$ cat config.mk
export PLATFORM = asap7
export DESIGN_NAME = counter_sequencer
export DESIGN_NICKNAME = d
export VERILOG_FILES = /design/src/rtl/counter_sequencer.sv
export SDC_FILE = /design/constraint.sdc
export NUM_CORES = 1
export LEC_CHECK = 0
export BUFFER_PORTS_ARGS = -buffer_cell BUFx2_ASAP7_75t_R
export CORE_ASPECT_RATIO = 0.9
export CORE_MARGIN = 1
export CORE_UTILIZATION = 44
export CORNER = BC
export CTS_CLUSTER_DIAMETER = 8
export DETAILED_ROUTE_END_ITERATION = 10
export PLACE_DENSITY = 0.62
export SLEW_MARGIN = 10
export SYNTH_ARGS = -nofsm -noshare
export SYNTH_HDL_FRONTEND = slang
export SYNTH_SLANG_ARGS = --single-unit
$ cat constraint.sdc
# times in ps, capacitances in fF
create_clock -name CLOCK -period 670 [get_ports CLOCK]
set_input_delay 134 -clock CLOCK [delete_from_list [all_inputs] [get_ports CLOCK]]
set_output_delay 134 -clock CLOCK [all_outputs]
set_load 1 [all_outputs]
$ cat src/rtl/counter_sequencer.sv
// Push-button / switch front end for the up/down counter: synchronizes and debounces
// the keys, then issues step pulses, run-mode ticks with optional bounce, and clears.
//
// state | meaning
// IDLE  | waiting; a key press gives a step pulse (step mode) or starts RUN (run mode)
// RUN   | periodic count pulses from the prescaler, optional auto-reverse at limits
// CLEAR | one-cycle active-low clear to the counter
// HOLD  | both keys still down after a clear; wait for both to be released
module counter_sequencer #(
    parameter int WIDTH           = 8,
    parameter int DEBOUNCE_CYCLES = 500000,
    parameter int TICK_CYCLES     = 12500000
) (
    input  logic             CLOCK,
    input  logic             reset,
    input  logic             key_up_n,
    input  logic             key_down_n,
    input  logic             mode_run,
    input  logic             bounce,
    input  logic [WIDTH-1:0] count_in,
    output logic             cnt_enable,
    output logic             cnt_up_down,
    output logic             cnt_clear_n,
    output logic [1:0]       state
);

    localparam int DW = $clog2(DEBOUNCE_CYCLES + 1);
    localparam int PW = $clog2(TICK_CYCLES + 1);
    localparam logic [DW-1:0] DEB_LOAD  = DW'(DEBOUNCE_CYCLES - 1);
    localparam logic [PW-1:0] TICK_LOAD = PW'(TICK_CYCLES - 1);

    localparam logic [1:0] IDLE  = 2'd0;
    localparam logic [1:0] RUN   = 2'd1;
    localparam logic [1:0] CLEAR = 2'd2;
    localparam logic [1:0] HOLD  = 2'd3;

    // bit 0 = up key, 1 = down key, 2 = run switch, 3 = bounce switch (keys as "pressed")
    logic [3:0]    sync1;
    logic [3:0]    sync2;
    logic [1:0]    key_lvl;
    logic [1:0]    key_lvl_d;
    logic [DW-1:0] deb_cnt [2];
    logic [PW-1:0] presc;

    logic [1:0]    state_nxt;
    logic          enable_nxt;
    logic          dir_nxt;
    logic          clear_n_nxt;
    logic [PW-1:0] presc_nxt;

    logic up_press;
    logic down_press;
    logic both_held;
    logic mode_s;
    logic bounce_s;
    logic tick;
    logic at_limit;
    logic dir_match;

    always_ff @(posedge CLOCK or negedge reset) begin
        if (!reset) begin
            sync1 <= '0;
            sync2 <= '0;
        end else begin
            sync1 <= {bounce, mode_run, ~key_down_n, ~key_up_n};
            sync2 <= sync1;
        end
    end

    // Down-counter reloads whenever the synchronized level agrees; expiry accepts the new level.
    always_ff @(posedge CLOCK or negedge reset) begin
        if (!reset) begin
            key_lvl   <= '0;
            key_lvl_d <= '0;
            for (int i = 0; i < 2; i++) begin
                deb_cnt[i] <= DEB_LOAD;
            end
        end else begin
            key_lvl_d <= key_lvl;
            for (int i = 0; i < 2; i++) begin
                if (sync2[i] == key_lvl[i]) begin
                    deb_cnt[i] <= DEB_LOAD;
                end else if (deb_cnt[i] == '0) begin
                    key_lvl[i] <= sync2[i];
                    deb_cnt[i] <= DEB_LOAD;
                end else begin
                    deb_cnt[i] <= deb_cnt[i] - DW'(1);
                end
            end
        end
    end

    assign up_press   = key_lvl[0] & ~key_lvl_d[0];
    assign down_press = key_lvl[1] & ~key_lvl_d[1];
    assign both_held  = key_lvl[0] & key_lvl[1];
    assign mode_s     = sync2[2];
    assign bounce_s   = sync2[3];
    assign tick       = (presc == '0);
    assign at_limit   = cnt_up_down ? (count_in == {WIDTH{1'b1}}) : (count_in == '0);
    assign dir_match  = cnt_up_down ? up_press : down_press;

    always_ff @(posedge CLOCK or negedge reset) begin
        if (!reset) begin
            state       <= IDLE;
            cnt_enable  <= 1'b0;
            cnt_up_down <= 1'b1;
            cnt_clear_n <= 1'b1;
            presc       <= '0;
        end else begin
            state       <= state_nxt;
            cnt_enable  <= enable_nxt;
            cnt_up_down <= dir_nxt;
            cnt_clear_n <= clear_n_nxt;
            presc       <= presc_nxt;
        end
    end

    always_comb begin
        state_nxt = state;
        case (state)
            IDLE: begin
                if (both_held) begin
                    state_nxt = CLEAR;
                end else if ((up_press | down_press) & mode_s) begin
                    state_nxt = RUN;
                end
            end
            RUN: begin
                if (both_held) begin
                    state_nxt = CLEAR;
                end else if (!mode_s || dir_match) begin
                    state_nxt = IDLE;
                end
            end
            CLEAR: state_nxt = HOLD;
            HOLD: begin
                if (key_lvl == '0) begin
                    state_nxt = IDLE;
                end
            end
            default: state_nxt = IDLE;
        endcase
    end

    always_comb begin
        enable_nxt  = 1'b0;
        dir_nxt     = cnt_up_down;
        clear_n_nxt = 1'b1;
        presc_nxt   = presc;
        case (state)
            IDLE: begin
                if (both_held) begin
                    clear_n_nxt = 1'b0;
                end else if (up_press | down_press) begin
                    dir_nxt = up_press;
                    if (mode_s) begin
                        presc_nxt = TICK_LOAD;
                    end else begin
                        enable_nxt = 1'b1;
                    end
                end
            end
            RUN: begin
                if (both_held) begin
                    clear_n_nxt = 1'b0;
                end else if (mode_s && !dir_match) begin
                    if (up_press | down_press) begin
                        dir_nxt   = ~cnt_up_down;
                        presc_nxt = TICK_LOAD;
                    end else if (tick) begin
                        // Reverse in the same cycle so this pulse already counts away from the limit.
                        enable_nxt = 1'b1;
                        presc_nxt  = TICK_LOAD;
                        if (bounce_s && at_limit) begin
                            dir_nxt = ~cnt_up_down;
                        end
                    end else begin
                        presc_nxt = presc - PW'(1);
                    end
                end
            end
            default: ;
        endcase
    end

endmodule

* Yosys cells after proc, flatten, opt, wreduce, memory -nomap -nowiden
Cells that the tools add are included. W data, S select, Z words.
Operators by class: equal/unequal tests 16, reductions and logical operators 18, bitwise operators 12, mux-type cells 38, $add $sub $neg 3
Operators by type and width (number):
- $mux W24 | 7
- $mux W19 | 4
- $pmux W24 S2 | 1
- $logic_not A19 Y1 | 2
- $sub A19 B1 Y19 const B | 2
- $logic_not A24 Y1 | 1
- $sub A24 B1 Y24 const B | 1
- $mux W1 | 18
- $ne A2 B2 Y1 const B | 6
- $ne A3 B3 Y1 const B | 4
- $mux W2 | 5
- $eq A8 B8 Y1 const B | 1
- $logic_not A8 Y1 | 1
- $pmux W2 S4 | 1
- $not A1 Y1 | 7
- $reduce_and A7 Y1 | 1
- $reduce_and A6 Y1 | 1
- $and A1 B1 Y1 | 4
- $eq A2 B2 Y1 const B | 2
- $logic_not A2 Y1 | 2
- $pmux W1 S2 | 2
- $reduce_and A2 Y1 | 2
- $reduce_and A3 Y1 | 1
- $eq A1 B1 Y1 | 2
- 7 further kinds | 9
Storage, ports and cells: bits in registers 79, output and inout port bits 5, bits of input ports 14

* Logic depth before layout (Yosys ltp)
Gate-level depths: netlist (run 1).
depth after elaboration 9, depth in mapped cells 9, mapped depth without buffers 6

* Worst setup path after synthesis (run 1)
Ideal clock, no wire load.
kind input port to flip-flop, from input count_in[5], to register cnt_up_down, slack 429.7 ps, path buffers 0, stages 6, library setup time 5.2 ps, arrival time 235.0 ps, path through AND4x1 > AND3x1 > AO32x1 > AOI21x1 > OR3x1 > OA21x2
On the way: longest elaborated chain between the ends 5
RTL lines:
- start, declared | line 20 | input logic [WIDTH-1:0] count_in,
- $eq A8 B8 Y1 or $logic_not A8 Y1 (tied branches) | line 99 | assign at_limit = cnt_up_down ? (count_in == {WIDTH{1'b1}}) : (count_in == '0);
- $mux W1 * | line 99
- $logic_and A1 B1 Y1 * | line 174 | if (bounce_s && at_limit) begin
- $ne A3 B3 Y1 (no source line) *
- $reduce_and A7 Y1 (no source line) *
- end signal, assigned | line 112 | cnt_up_down <= dir_nxt;
- end, declared | line 22 | output logic cnt_up_down,
Every way passes the cells marked *; elsewhere a longest branch is shown, timed or not. A chain may end at the register's enable or synchronous reset.

* Final worst setup path (run 1)
from register key_lvl[1], to register presc[8]
On the way: longest elaborated chain between the ends 6
RTL lines:
- start, declared | line 40 | logic [1:0] key_lvl;
- start signal, assigned by index | line 84 | key_lvl[i] <= sync2[i];
- $and A1 B1 Y1 | line 94 | assign down_press = key_lvl[1] & ~key_lvl_d[1];
- $or A1 B1 Y1 or $mux W1 (tied branches) | line 154, 167, 100
- $mux W24 or $logic_not A1 Y1 (tied branches) | line 167, 166
- $mux W24 or $logic_and A1 B1 Y1 (tied branches) | line 166 | end else if (mode_s && !dir_match) begin
- $mux W24 or $ne A2 B2 Y1 (tied branches)
- $pmux W24 S2 or $reduce_and A6 Y1 (tied branches)
- end signal, assigned | line 114 | presc <= presc_nxt;
- end, declared | line 43 | logic [PW-1:0] presc;
Parallel ways exist; a longest one is shown, timed or not. The select of a mux whose other input is x is not followed.

==> results of run 1 <==
==> worst paths after layout <==
kind,cells past startpoint,to
setup / recovery,6,presc[8]$_DFFE_PN0P_
hold / removal,1,sync2[1]$_DFF_PN0_
setup reg to reg,6,presc[8]$_DFFE_PN0P_
hold reg to reg,1,sync2[1]$_DFF_PN0_
max in group asynchronous,2,cnt_clear_n$_DFF_PN1_
min in group asynchronous,1,deb_cnt[30]$_DFF_PN0_
==> sequential cells by signal, summed over array words and instances, names as in the netlist <==
signal,count
cnt_up_down,1
sync1,4
key_lvl_d,2
sync2,4
presc,24
key_lvl,2
cnt_clear_n,1
state,2
cnt_enable,1
deb_cnt,38
==> layout make-up <==
type                       count  share of cell area
multi-input combinational    263               0.423
sequential                    79               0.429
clock buffer                  13              0.0242
timing repair buffer          19              0.0201
clock inverter                 3             0.00376
tie                           79              0.0495
inverter                      25              0.0165
tap                           82              0.0343
==> per-layer routing <==
metal  GRT usage  share of wire  vias up
M7             0              0        -
M6             0              0        0
M5        0.0146          0.013        0
M4        0.0258          0.073       17
M3         0.117           0.47      164
M2         0.167           0.44     2132
M1             -              -     1425
==> synth_stat cells, types with 8 or more instances <==
cell type / number
NOR2x1: 10
INVx1: 23
AND2x4: 8
AND4x1: 30
OAI21x1: 11
NAND2x1: 15
OR2x2: 24
AND3x1: 41
AOI21x1: 13
AND2x2: 21
XNOR2x2: 32
OA21x2: 19
DFFASRHQNx1: 79
==> power breakdown <==
| group | internal [mW] | switching [mW] |
|---|---|---|
| sequential | 0.118 | 0.00213 |
| clock | 0.0667 | 0.0635 |
| combinational | 0.00601 | 0.0120 |
==> cell usage in the layout, fill, tap and decap left out, types with 10 or more instances in the layout <==
master	synthesis	routed
AND2x2	21	21
INVx1	23	23
NAND2x1	15	15
AND4x1	30	30
OR2x2	24	24
OA21x2	19	19
NOR2x1	10	10
AOI21x1	13	13
XNOR2x2	32	32
AND3x1	41	41
TIEHIx1	1	79
DFFASRHQNx1	79	79
OAI21x1	11	11
BUFx2	6	19
==> worst max-delay path, delay by kind of cell, from the launching register on <==
| kind | cells | cell delay (ps) |
|---|---|---|
| compound gates | 3 | 97 |
| flops | 1 | 63 |
| buf+inv | 1 | 12 |
| simple gates | 2 | 143 |
==> through the flow <==
stage | setup WS [ps] | cell area (um2) | util | hold slack (ps)
3_3_place_gp | 341 | 67.8 | 0.493 | 31.0
2_1_floorplan | 430 | 65.3 | - | 30.8
3_5_place_dp | 337 | 67.8 | 0.493 | 31.1
6_report | 333 | 69.8 | 0.508 | 30.0
4_1_cts | 334 | 69.8 | 0.508 | 30.2
5_1_grt | 321 | 69.8 | 0.508 | 31.4
==> kinds of logic (layout without fill, tap and decap cells) <==
kind of cell	after synthesis	after routing	share of synthesized area
compound gates	53	53	0.0945
xor+xnor	39	39	0.101
flops	79	79	0.484
other cells	1	79	0.000707
simple gates	171	171	0.281
buf+inv	39	60	0.0384
==> results by group, run 1 <==
Global routing
  – Total track usage: 0.0655
  – Number of global-route vias before repair: 3,446
  – Grt ovf: 0
  – First-pass GRT wire length: 1.65 mm
  – Largest net degree at the start of global routing: 51

Clock network
  – Hold bufs inserted after CTS: 0
  – Num CTS Buffers: 9
  – CTS tree: done
  – # resized after CTS: 0
  – Clock-pin slew on the worst setup and hold paths: 18 ps
  – Sink Count: 79
  – Worst-Skew Late Latency: 49 ps
  – CTS Buffer Depth: 2
  – # Post-CTS Setup Buffers: 0
  – # H-tree levels: 3
  – Clock root buffer: BUFx4

Logic synthesis
  – Register area share after synthesis: 0.484
  – Yosys reg bits: 79
  – Avg Inst Size Synth: 0.162 um2
  – Synth area leaders: DFFASRHQNx1 (48%), XNOR2x2 (8.3%), AND3x1 (5.8%)
  – YS warnings: 1
  – Syn Inst Count: 382
  – Post-synth top area cell: DFFASRHQNx1
  – Most used flip-flop cell after synthesis: DFFASRHQNx1
  – Top-area cell type share of the netlist area: 0.484
  – Post-synthesis cell type count: 32
  – FFs w/ async S/R, synth: 1.00
  – Post-Syn Area: 61.9 um2

Die
  – Core Rows: 41
  – Initial core utilization: 0.450
  – Core area: 137 um2
  – Die span in x: 14.5 um
  – Die footprint: 192 um2
  – Ports: 19
  – Die Ht: 13.2 um

Run status
  – Status: completed

Worst setup path
  – Critical Path AT: 371 ps
  – CP Launch Type: flop
  – Launch point of the worst path: key_lvl[1]$_DFFE_PN0P_
  – Worst r2r src: key_lvl[1]$_DFFE_PN0P_
  – Worst R2R Setup Slack: 333 ps
  – CP Max Fanout: 20
  – CP required: 704 ps
  – Worst path cell trace: INVx3 -> AO22x2 -> AO32x1 -> AND3x1 -> NAND2x1 -> OA21x2
  – Setup CP Type: reg -> reg
  – Max incr delay on CP: 72 ps
  – CP max-delay cell: AND3x1
  – Crit path capture type: flop

Timing
  – Fmax: 2970 MHz
  – Slew Viols, Final: 0
  – Slew headroom: 0.356
  – Measured slew at the worst slew-check pin: 206 ps
  – Final setup fails: 0
  – Tcrit/Tclk final: 0.502
  – Unrepaired setup endpoints after global routing: no
  – Setup_tns: 0 ps
  – Final hold violations: 0
  – Clock skew: 4.52 ps
  – Period minus WS final: 337 ps

Power and ir drop
  – LEAKAGE: 38.1 nW
  – Worst vdd ir: 1.26 mV
  – Power Total: 0.269 mW
  – Pwr/cell area: 3850 nW/um2

Layout
  – Share of cells above drive strength 1: 0.328
  – Finished Layout Cells: 563
  – Reg area: 29.9 um2
  – Syn-to-layout area delta: 12.8%
  – Final Net Count: 490
  – # diodes: 0
  – Multi-input logic area: 29.5 um2
  – # fillers: 709

Route
  – M3 wire len: 457 um
  – DR WL M4: 71 um
  – DR vias/cell: 6.64
  – Residual DRC count: 0
  – Drt initial violations: 62
  – WL/cell: 1.72 um
  – Routed WL: 967 um
  – Post-route ant nets: 0
  – Drt pass-1 iters: 3
  – Routed via count: 3,738
  – WL M2: 425 um

Worst hold path
  – Hold Path Class: reg -> reg
  – Hold_sp: sync1[1]$_DFF_PN0_

Run
  – Max Cap Viol: 0

Placement
  – Placer Congestion: 0.543
  – Placed cells: 547
  – Dpl hpwl: 689 um
  – IO buf count: 18
(Power assumes the default switching activity.)
==> run 2, diff against run 1 <==
Clock period 670 ps to 320 ps, I/O delays scaled along.
==> results by group, run 2 (synthesized netlist as in run 1, its figures left out) <==
Power and ir drop
  – Clk pwr share: 0.451 (was 0.484)
  – Switching power: 0.149 mW (was 0.0776 mW)
  – Power Total: 0.532 mW (was 0.269 mW)
  – Sequential power share: 0.475 (was 0.448)
  – Logic pwr share: 0.075 (was 0.067)
  – Worst vdd ir: 2.74 mV (was 1.26 mV)
  – LEAKAGE: 38.4 nW (was 38.1 nW)
  – Switch share: 0.280 (was 0.289)
  – Pint: 0.383 mW (was 0.191 mW)
  – Pwr/cell area: 7600 nW/um2 (was 3850 nW/um2)

Layout
  – Max reg flops: 38 (unchanged)
  – Finished Layout Cells: 567 (was 563)
  – Final Net Count: 496 (was 490)
  – Syn-to-layout area delta: 13.2% (was 12.8%)
  – Fin util: 0.509 (was 0.508)
  – Most frequent cells in the layout: DFFASRHQNx1 (79), TIEHIx1 (79), AND3x1 (41) (unchanged)
  – # diodes: 0 (unchanged)
  – Top Registers: deb_cnt: 38 flops, presc: 24 flops (unchanged)
  – Largest reg by FF count: deb_cnt (unchanged)
  – Share of cells above drive strength 1: 0.334 (was 0.328)

Timing
  – Final hold violations: 0 (unchanged)
  – Slew headroom: 0.583 (was 0.356)
  – Period minus WS final: 265 ps (was 337 ps)
  – Clock skew: 3.01 ps (was 4.52 ps)
  – Unrepaired setup endpoints after global routing: no (unchanged)
  – Final setup fails: 0 (unchanged)
  – Measured slew at the worst slew-check pin: 133 ps (was 206 ps)
  – Tcrit/Tclk final: 0.828 (was 0.502)
  – Setup_tns: 0 ps (unchanged)
  – Fmax: 3770 MHz (was 2970 MHz)
  – Slew Viols, Final: 0 (unchanged)

Global routing
  – Total track usage: 0.0683 (was 0.0655)
  – Number of global-route vias before repair: 3,448 (was 3,446)
  – Grt ovf: 0 (unchanged)
  – First-pass GRT wire length: 1.69 mm (was 1.65 mm)
  – Largest net degree at the start of global routing: 36 (was 51)

Die
  – Initial core utilization: 0.450 (unchanged)
  – Core area: 137 um2 (unchanged)
  – Die Ht: 13.2 um (unchanged)
  – Core Rows: 41 (unchanged)
  – Die span in x: 14.5 um (unchanged)
  – Die footprint: 192 um2 (unchanged)
  – Ports: 19 (unchanged)

Worst setup path
  – Worst path cell trace: AND5x1 -> AND4x1 -> AO21x1 -> NAND2x1 -> OA21x2 (was INVx3 -> AO22x2 -> AO32x1 -> AND3x1 -> NAND2x1 -> OA21x2)
  – CP Max Fanout: 11 (was 20)
  – Setup CP Type: reg -> reg (unchanged)
  – CP required: 354 ps (was 704 ps)
  – CP max-delay cell: NAND2x1 (was AND3x1)
  – Largest delay share family, worst path: simple AND/OR/NAND/NOR gates (unchanged)
  – WP buf/inv: 0 (was 1)
  – CP Launch Type: flop (unchanged)
  – Crit path capture type: flop (unchanged)
  – Max incr delay on CP: 57 ps (was 72 ps)
  – Critical Path AT: 299 ps (was 371 ps)

Placement
  – IO buf count: 18 (unchanged)
  – Placed cells: 553 (was 547)
  – Placer Congestion: 0.546 (was 0.543)
  – Dpl hpwl: 716 um (was 689 um)

Clock network
  – Hold bufs inserted after CTS: 0 (unchanged)
  – Clock-pin slew on the worst setup and hold paths: 17 ps (was 18 ps)
  – CTS tree: done (unchanged)
  – # H-tree levels: 3 (unchanged)
  – # Post-CTS Setup Buffers: 0 (unchanged)
  – CTS Buffer Depth: 2 (unchanged)
  – # resized after CTS: 0 (unchanged)
  – Num CTS Buffers: 9 (unchanged)
  – Clock root buffer: BUFx4 (unchanged)
  – Sink Count: 79 (unchanged)
  – Worst-Skew Late Latency: 47 ps (was 49 ps)

Route
  – Routed via count: 3,804 (was 3,738)
  – Residual DRC count: 0 (unchanged)
  – WL/cell: 1.82 um (was 1.72 um)
  – Post-route ant nets: 0 (unchanged)
  – Routed WL: 1.03 mm (was 967 um)
  – DR vias/cell: 6.71 (was 6.64)
  – Drt pass-1 iters: 3 (unchanged)
  – Drt initial violations: 96 (was 62)

Worst hold path
  – Hold Path Class: in -> reg (was reg -> reg)

Run status
  – Status: completed (unchanged)

Run
  – Max Cap Viol: 0 (unchanged)
run 2: power by group through the flow:
stage | clock network [mW] | registers (mW) | logic, mW
after floorplan | 0 | 0.259 | 0.0242
after global placement | 0 | 0.260 | 0.0394
after detailed placement | 0 | 0.260 | 0.0395
after CTS | 0.244 | 0.253 | 0.0397
after global routing | 0.257 | 0.253 | 0.0425
final | 0.240 | 0.253 | 0.0397
run 2: area by class of cell:
class                           count  area (um2)
Fill cell                         732        67.5
Sequential cell                    79        29.9
Multi-Input combinational cell    263        29.5
Tie cell                           79        3.46
Tap cell                           82        2.39
Timing Repair Buffer               25        1.98
Clock buffer                       14        1.60
Inverter                           25        1.15
run 2: worst paths after layout:
path / startpoint / to / slack [ps] / depth (start not counted)
worst max-delay path: presc[0]$_DFFE_PN0P_ / presc[8]$_DFFE_PN0P_ / 55 / 5
worst min-delay path: mode_run / sync1[2]$_DFF_PN0_ / 14 / 1
worst max register to register: presc[0]$_DFFE_PN0P_ / presc[8]$_DFFE_PN0P_ / 55 / 5
worst min register to register: sync1[1]$_DFF_PN0_ / sync2[1]$_DFF_PN0_ / 29 / 1
max in group asynchronous: reset / deb_cnt[3]$_DFF_PN1_ / 207 / 2
min in group asynchronous: reset / deb_cnt[31]$_DFF_PN0_ / 37 / 1
run 2: per-layer routing:
| metal | routed length [um] | vias to the layer above | track usage |
|---|---|---|---|
| M1 | - | 1435 | - |
| M2 | 450 | 2198 | 0.175 |
| M3 | 485 | 160 | 0.121 |
| M4 | 84 | 11 | 0.0293 |
| M5 | 10 | 0 | 0.0126 |
| M6 | 0 | 0 | 0 |
| M7 | 0 | - | 0 |
run 2: worst register-to-register path: cells and delay by family, from the launching register on:
family	cells	stage delay [ps]
AOI/OAI and AO/OA	2	77
and+or+nand+nor	3	122
DFF	1	54
run 2: per-stage QoR:
step	setup WS, ps	instance area [um2]	hold slack [ps]
finish	55.1	70.0	14.4
global route	46.6	70.0	10.3
CTS	56.0	70.0	12.8
detailed placement	59.8	68.4	31.1
global placement	64.4	68.4	30.9
floorplan	93.7	65.3	30.8
==> run 3, diff against run 2 <==
Settings changed: ABC_AREA set to 1.
Clock period 320 ps to 255 ps, I/O delays scaled along.
==> results by group, run 3 <==
Worst setup path
  – CP Launch Type: flop (unchanged)
  – Crit path capture type: flop (unchanged)
  – CP required: 290 ps (was 354 ps)
  – Critical Path AT: 270 ps (was 299 ps)
  – Setup CP Type: reg -> reg (unchanged)
  – CP Max Fanout: 8 (was 11)

Run status
  – Status: completed (unchanged)

Timing
  – Slew headroom: 0.723 (was 0.583)
  – WHS: 10.6 ps (was 14.4 ps)
  – Slew Viols, Final: 0 (unchanged)
  – Final hold violations: 0 (unchanged)
  – Unrepaired setup endpoints after global routing: no (unchanged)
  – Final setup fails: 0 (unchanged)
  – Clock skew: 4.11 ps (was 3.01 ps)
  – Fmax: 4270 MHz (was 3770 MHz)
  – Tcrit/Tclk final: 0.919 (was 0.828)
  – Setup_tns: 0 ps (unchanged)
  – Period minus WS final: 234 ps (was 265 ps)
  – Measured slew at the worst slew-check pin: 88.7 ps (was 133 ps)

Clock network
  – # resized after CTS: 0 (unchanged)
  – CTS tree: done (unchanged)
  – Num CTS Buffers: 9 (unchanged)
  – Sink Count: 79 (unchanged)
  – Clock-pin slew on the worst setup and hold paths: 20 ps (was 17 ps)
  – Clock root buffer: BUFx4 (unchanged)
  – # H-tree levels: 3 (unchanged)
  – Worst-Skew Late Latency: 50 ps (was 47 ps)
  – CTS Buffer Depth: 2 (unchanged)

Placement
  – Placed Area: 78.0 um2 (was 68.4 um2)
  – Placer Congestion: 0.561 (was 0.546)
  – Placed cells: 686 (was 553)
  – IO buf count: 18 (unchanged)
  – Dpl hpwl: 869 um (was 716 um)

Logic synthesis
  – Most used flip-flop cell after synthesis: DFFASRHQNx1 (unchanged)
  – Commonest cells in the synthesized netlist: NAND2x1 (81), DFFASRHQNx1 (79), INVx1 (63), OAI21x1 (57), NOR2x1 (54) (was DFFASRHQNx1 (79), AND3x1 (41), XNOR2x2 (32), AND4x1 (30), OR2x2 (24))
  – Post-synthesis cell type count: 29 (was 32)
  – Post-synth top area cell: DFFASRHQNx1 (unchanged)
  – YS warnings: 1 (unchanged)
  – Synth area leaders: DFFASRHQNx1 (42%), NAND2x1 (10%), OAI21x1 (9.4%) (was DFFASRHQNx1 (48%), XNOR2x2 (8.3%), AND3x1 (5.8%))
  – Most frequent cell after synthesis: NAND2x1 (was DFFASRHQNx1)
  – Syn Inst Count: 499 (was 382)
  – Top-area cell type share of the netlist area: 0.425 (was 0.484)
  – Post-Syn Area: 70.5 um2 (was 61.9 um2)
  – FFs w/ async S/R, synth: 1.00 (unchanged)
  – Avg Inst Size Synth: 0.141 um2 (was 0.162 um2)
  – Register area share after synthesis: 0.425 (was 0.484)
  – Yosys reg bits: 79 (unchanged)

Global routing
  – Number of global-route vias before repair: 4,258 (was 3,448)
  – Largest net degree at the start of global routing: 24 (was 36)
  – Grt ovf: 0 (unchanged)
  – Total track usage: 0.0696 (was 0.0683)
  – Global-route M4 utilization: 0.0241 (was 0.0293)
  – Grt peak-use layer: M2 (unchanged)
  – GR Layer Usage M3: 0.141 (was 0.121)
  – M2 Usage GRT: 0.160 (was 0.175)
  – First-pass GRT wire length: 1.94 mm (was 1.69 mm)

Die
  – Core Rows: 44 (was 41)
  – Die Ht: 14.0 um (was 13.2 um)
  – Ports: 19 (unchanged)
  – Die span in x: 15.3 um (was 14.5 um)
  – Die footprint: 215 um2 (was 192 um2)
  – Initial core utilization: 0.447 (was 0.450)
  – Core area: 158 um2 (was 137 um2)

Route
  – WL/cell: 1.59 um (was 1.82 um)
  – DR vias/cell: 6.25 (was 6.71)
  – Drt initial violations: 48 (was 96)
  – Routed WL: 1.13 mm (was 1.03 mm)
  – Post-route ant nets: 0 (unchanged)
  – Routed via count: 4,413 (was 3,804)
  – Residual DRC count: 0 (unchanged)
  – Drt pass-1 iters: 3 (unchanged)

Power and ir drop
  – Worst vdd ir: 3.06 mV (was 2.74 mV)
  – Pint: 0.445 mW (was 0.383 mW)
  – Switching power: 0.232 mW (was 0.149 mW)
  – Pwr/cell area: 8420 nW/um2 (was 7600 nW/um2)
  – Clk pwr share: 0.459 (was 0.451)
  – Logic pwr share: 0.077 (was 0.075)
  – LEAKAGE: 41.9 nW (was 38.4 nW)
  – Switch share: 0.343 (was 0.280)
  – Sequential power share: 0.464 (was 0.475)

Layout
  – Top Registers: deb_cnt: 38 flops, presc: 24 flops (unchanged)
  – Max reg flops: 38 (unchanged)
  – Largest reg by FF count: deb_cnt (unchanged)
  – Share of cells above drive strength 1: 0.181 (was 0.334)
  – Finished Layout Cells: 706 (was 567)
  – Final Net Count: 627 (was 496)
  – Most frequent cells in the layout: NAND2x1 (81), DFFASRHQNx1 (79), TIEHIx1 (79) (was DFFASRHQNx1 (79), TIEHIx1 (79), AND3x1 (41))
  – # diodes: 0 (unchanged)
  – Syn-to-layout area delta: 14.0% (was 13.2%)
  – # fillers: 825 (was 732)
  – Final Cell Area: 80.4 um2 (was 70.0 um2)
  – Most common cell after layout, fill and taps aside: NAND2x1

Worst hold path
  – Hold Path Class: in -> reg (unchanged)

Run
  – Max Cap Viol: 0 (unchanged)
==> run 3: cell types whose count changed in the layout (fill, tap and decap cells not counted), sizes merged, moves of 16 or more <==
| cell | before | now |
|---|---|---|
| OR2 | 24 | 5 |
| XNOR2 | 32 | 6 |
| AND3 | 41 | 13 |
| AND4 | 32 | 7 |
| OAI21 | 11 | 57 |
| NAND3 | 1 | 17 |
| AO21 | 5 | 24 |
| NAND2 | 15 | 86 |
| NOR2 | 12 | 61 |
| INV | 25 | 75 |
==> run 3: critical path, stage by stage, from the launching register on <==
cell and delay (ps):
DFFASRHQNx1 67, NOR2x1 26, OAI21x1 19, OAI21x1 18, NAND3x1 37, BUFx3 31, NOR2x2 11, OAI21x1 10
==> run 3: per-layer routing <==
metal  part of all wire  wire (um)
M2                 0.42        468
M6                    0          0
M5                0.013         15
M7                    0          0
M3                 0.51        572
M4                0.060         68
==> run 3: worst paths after layout <==
check / startpoint / end / slack, ps / cells past startpoint
max: key_lvl[1]$_DFFE_PN0P_ / presc[0]$_DFFE_PN0P_ / 21 / 7
min in group asynchronous: reset / sync2[0]$_DFF_PN0_ / 12 / 1
max reg2reg: key_lvl[1]$_DFFE_PN0P_ / presc[0]$_DFFE_PN0P_ / 21 / 7
max in group asynchronous: reset / presc[0]$_DFFE_PN0P_ / 156 / 3
min reg2reg: sync1[3]$_DFF_PN0_ / sync2[3]$_DFF_PN0_ / 31 / 1
min: bounce / sync1[3]$_DFF_PN0_ / 11 / 2
==> run 3: what timing repair did <==
item,CTS,global route
hold buffers,2,2
endpoints found under the hold margin,2,2
setup buffers,0,0
==> run 3: cells by family (layout without fill, tap and decap cells) <==
group,Yosys count,count (layout),synth area share
other,1,79,0.000620
AO/OA/AOI/OAI,108,108,0.169
XOR/XNOR,17,17,0.0387
AND/OR/NAND/NOR,216,216,0.308
flip-flops,79,79,0.425
buffers and inverters,78,119,0.0585
==> run 3: power by group through the flow <==
stage	clock network, mW	registers, mW	logic (mW)
5_1_grt	0.331	0.314	0.0556
2_1_floorplan	0	0.324	0.0294
3_3_place_gp	0	0.324	0.0504
6_report	0.311	0.314	0.0521
3_5_place_dp	0	0.324	0.0508
4_1_cts	0.318	0.314	0.0515
==> run 3: cell type report <==
type                            count  area (um2)  area share
Clock buffer                       10        1.09      0.0136
Clock inverter                      6        1.02      0.0127
Inverter                           71        3.28      0.0408
Multi-Input combinational cell    341        36.4       0.452
Sequential cell                    79        29.9       0.373
Tap cell                           88        2.57      0.0319
Tie cell                           79        3.46      0.0430
Timing Repair Buffer               32        2.65      0.0330
==> run 3: through the flow <==
stage / power (mW) / utilization / setup slack, ps
global route: 0.701 / 0.509 / 9.90
finish: 0.677 / 0.509 / 20.6
global placement: 0.375 / 0.494 / 27.7
CTS: 0.684 / 0.509 / 21.1
floorplan: 0.353 / - / 41.3
detailed placement: 0.375 / 0.494 / 23.6
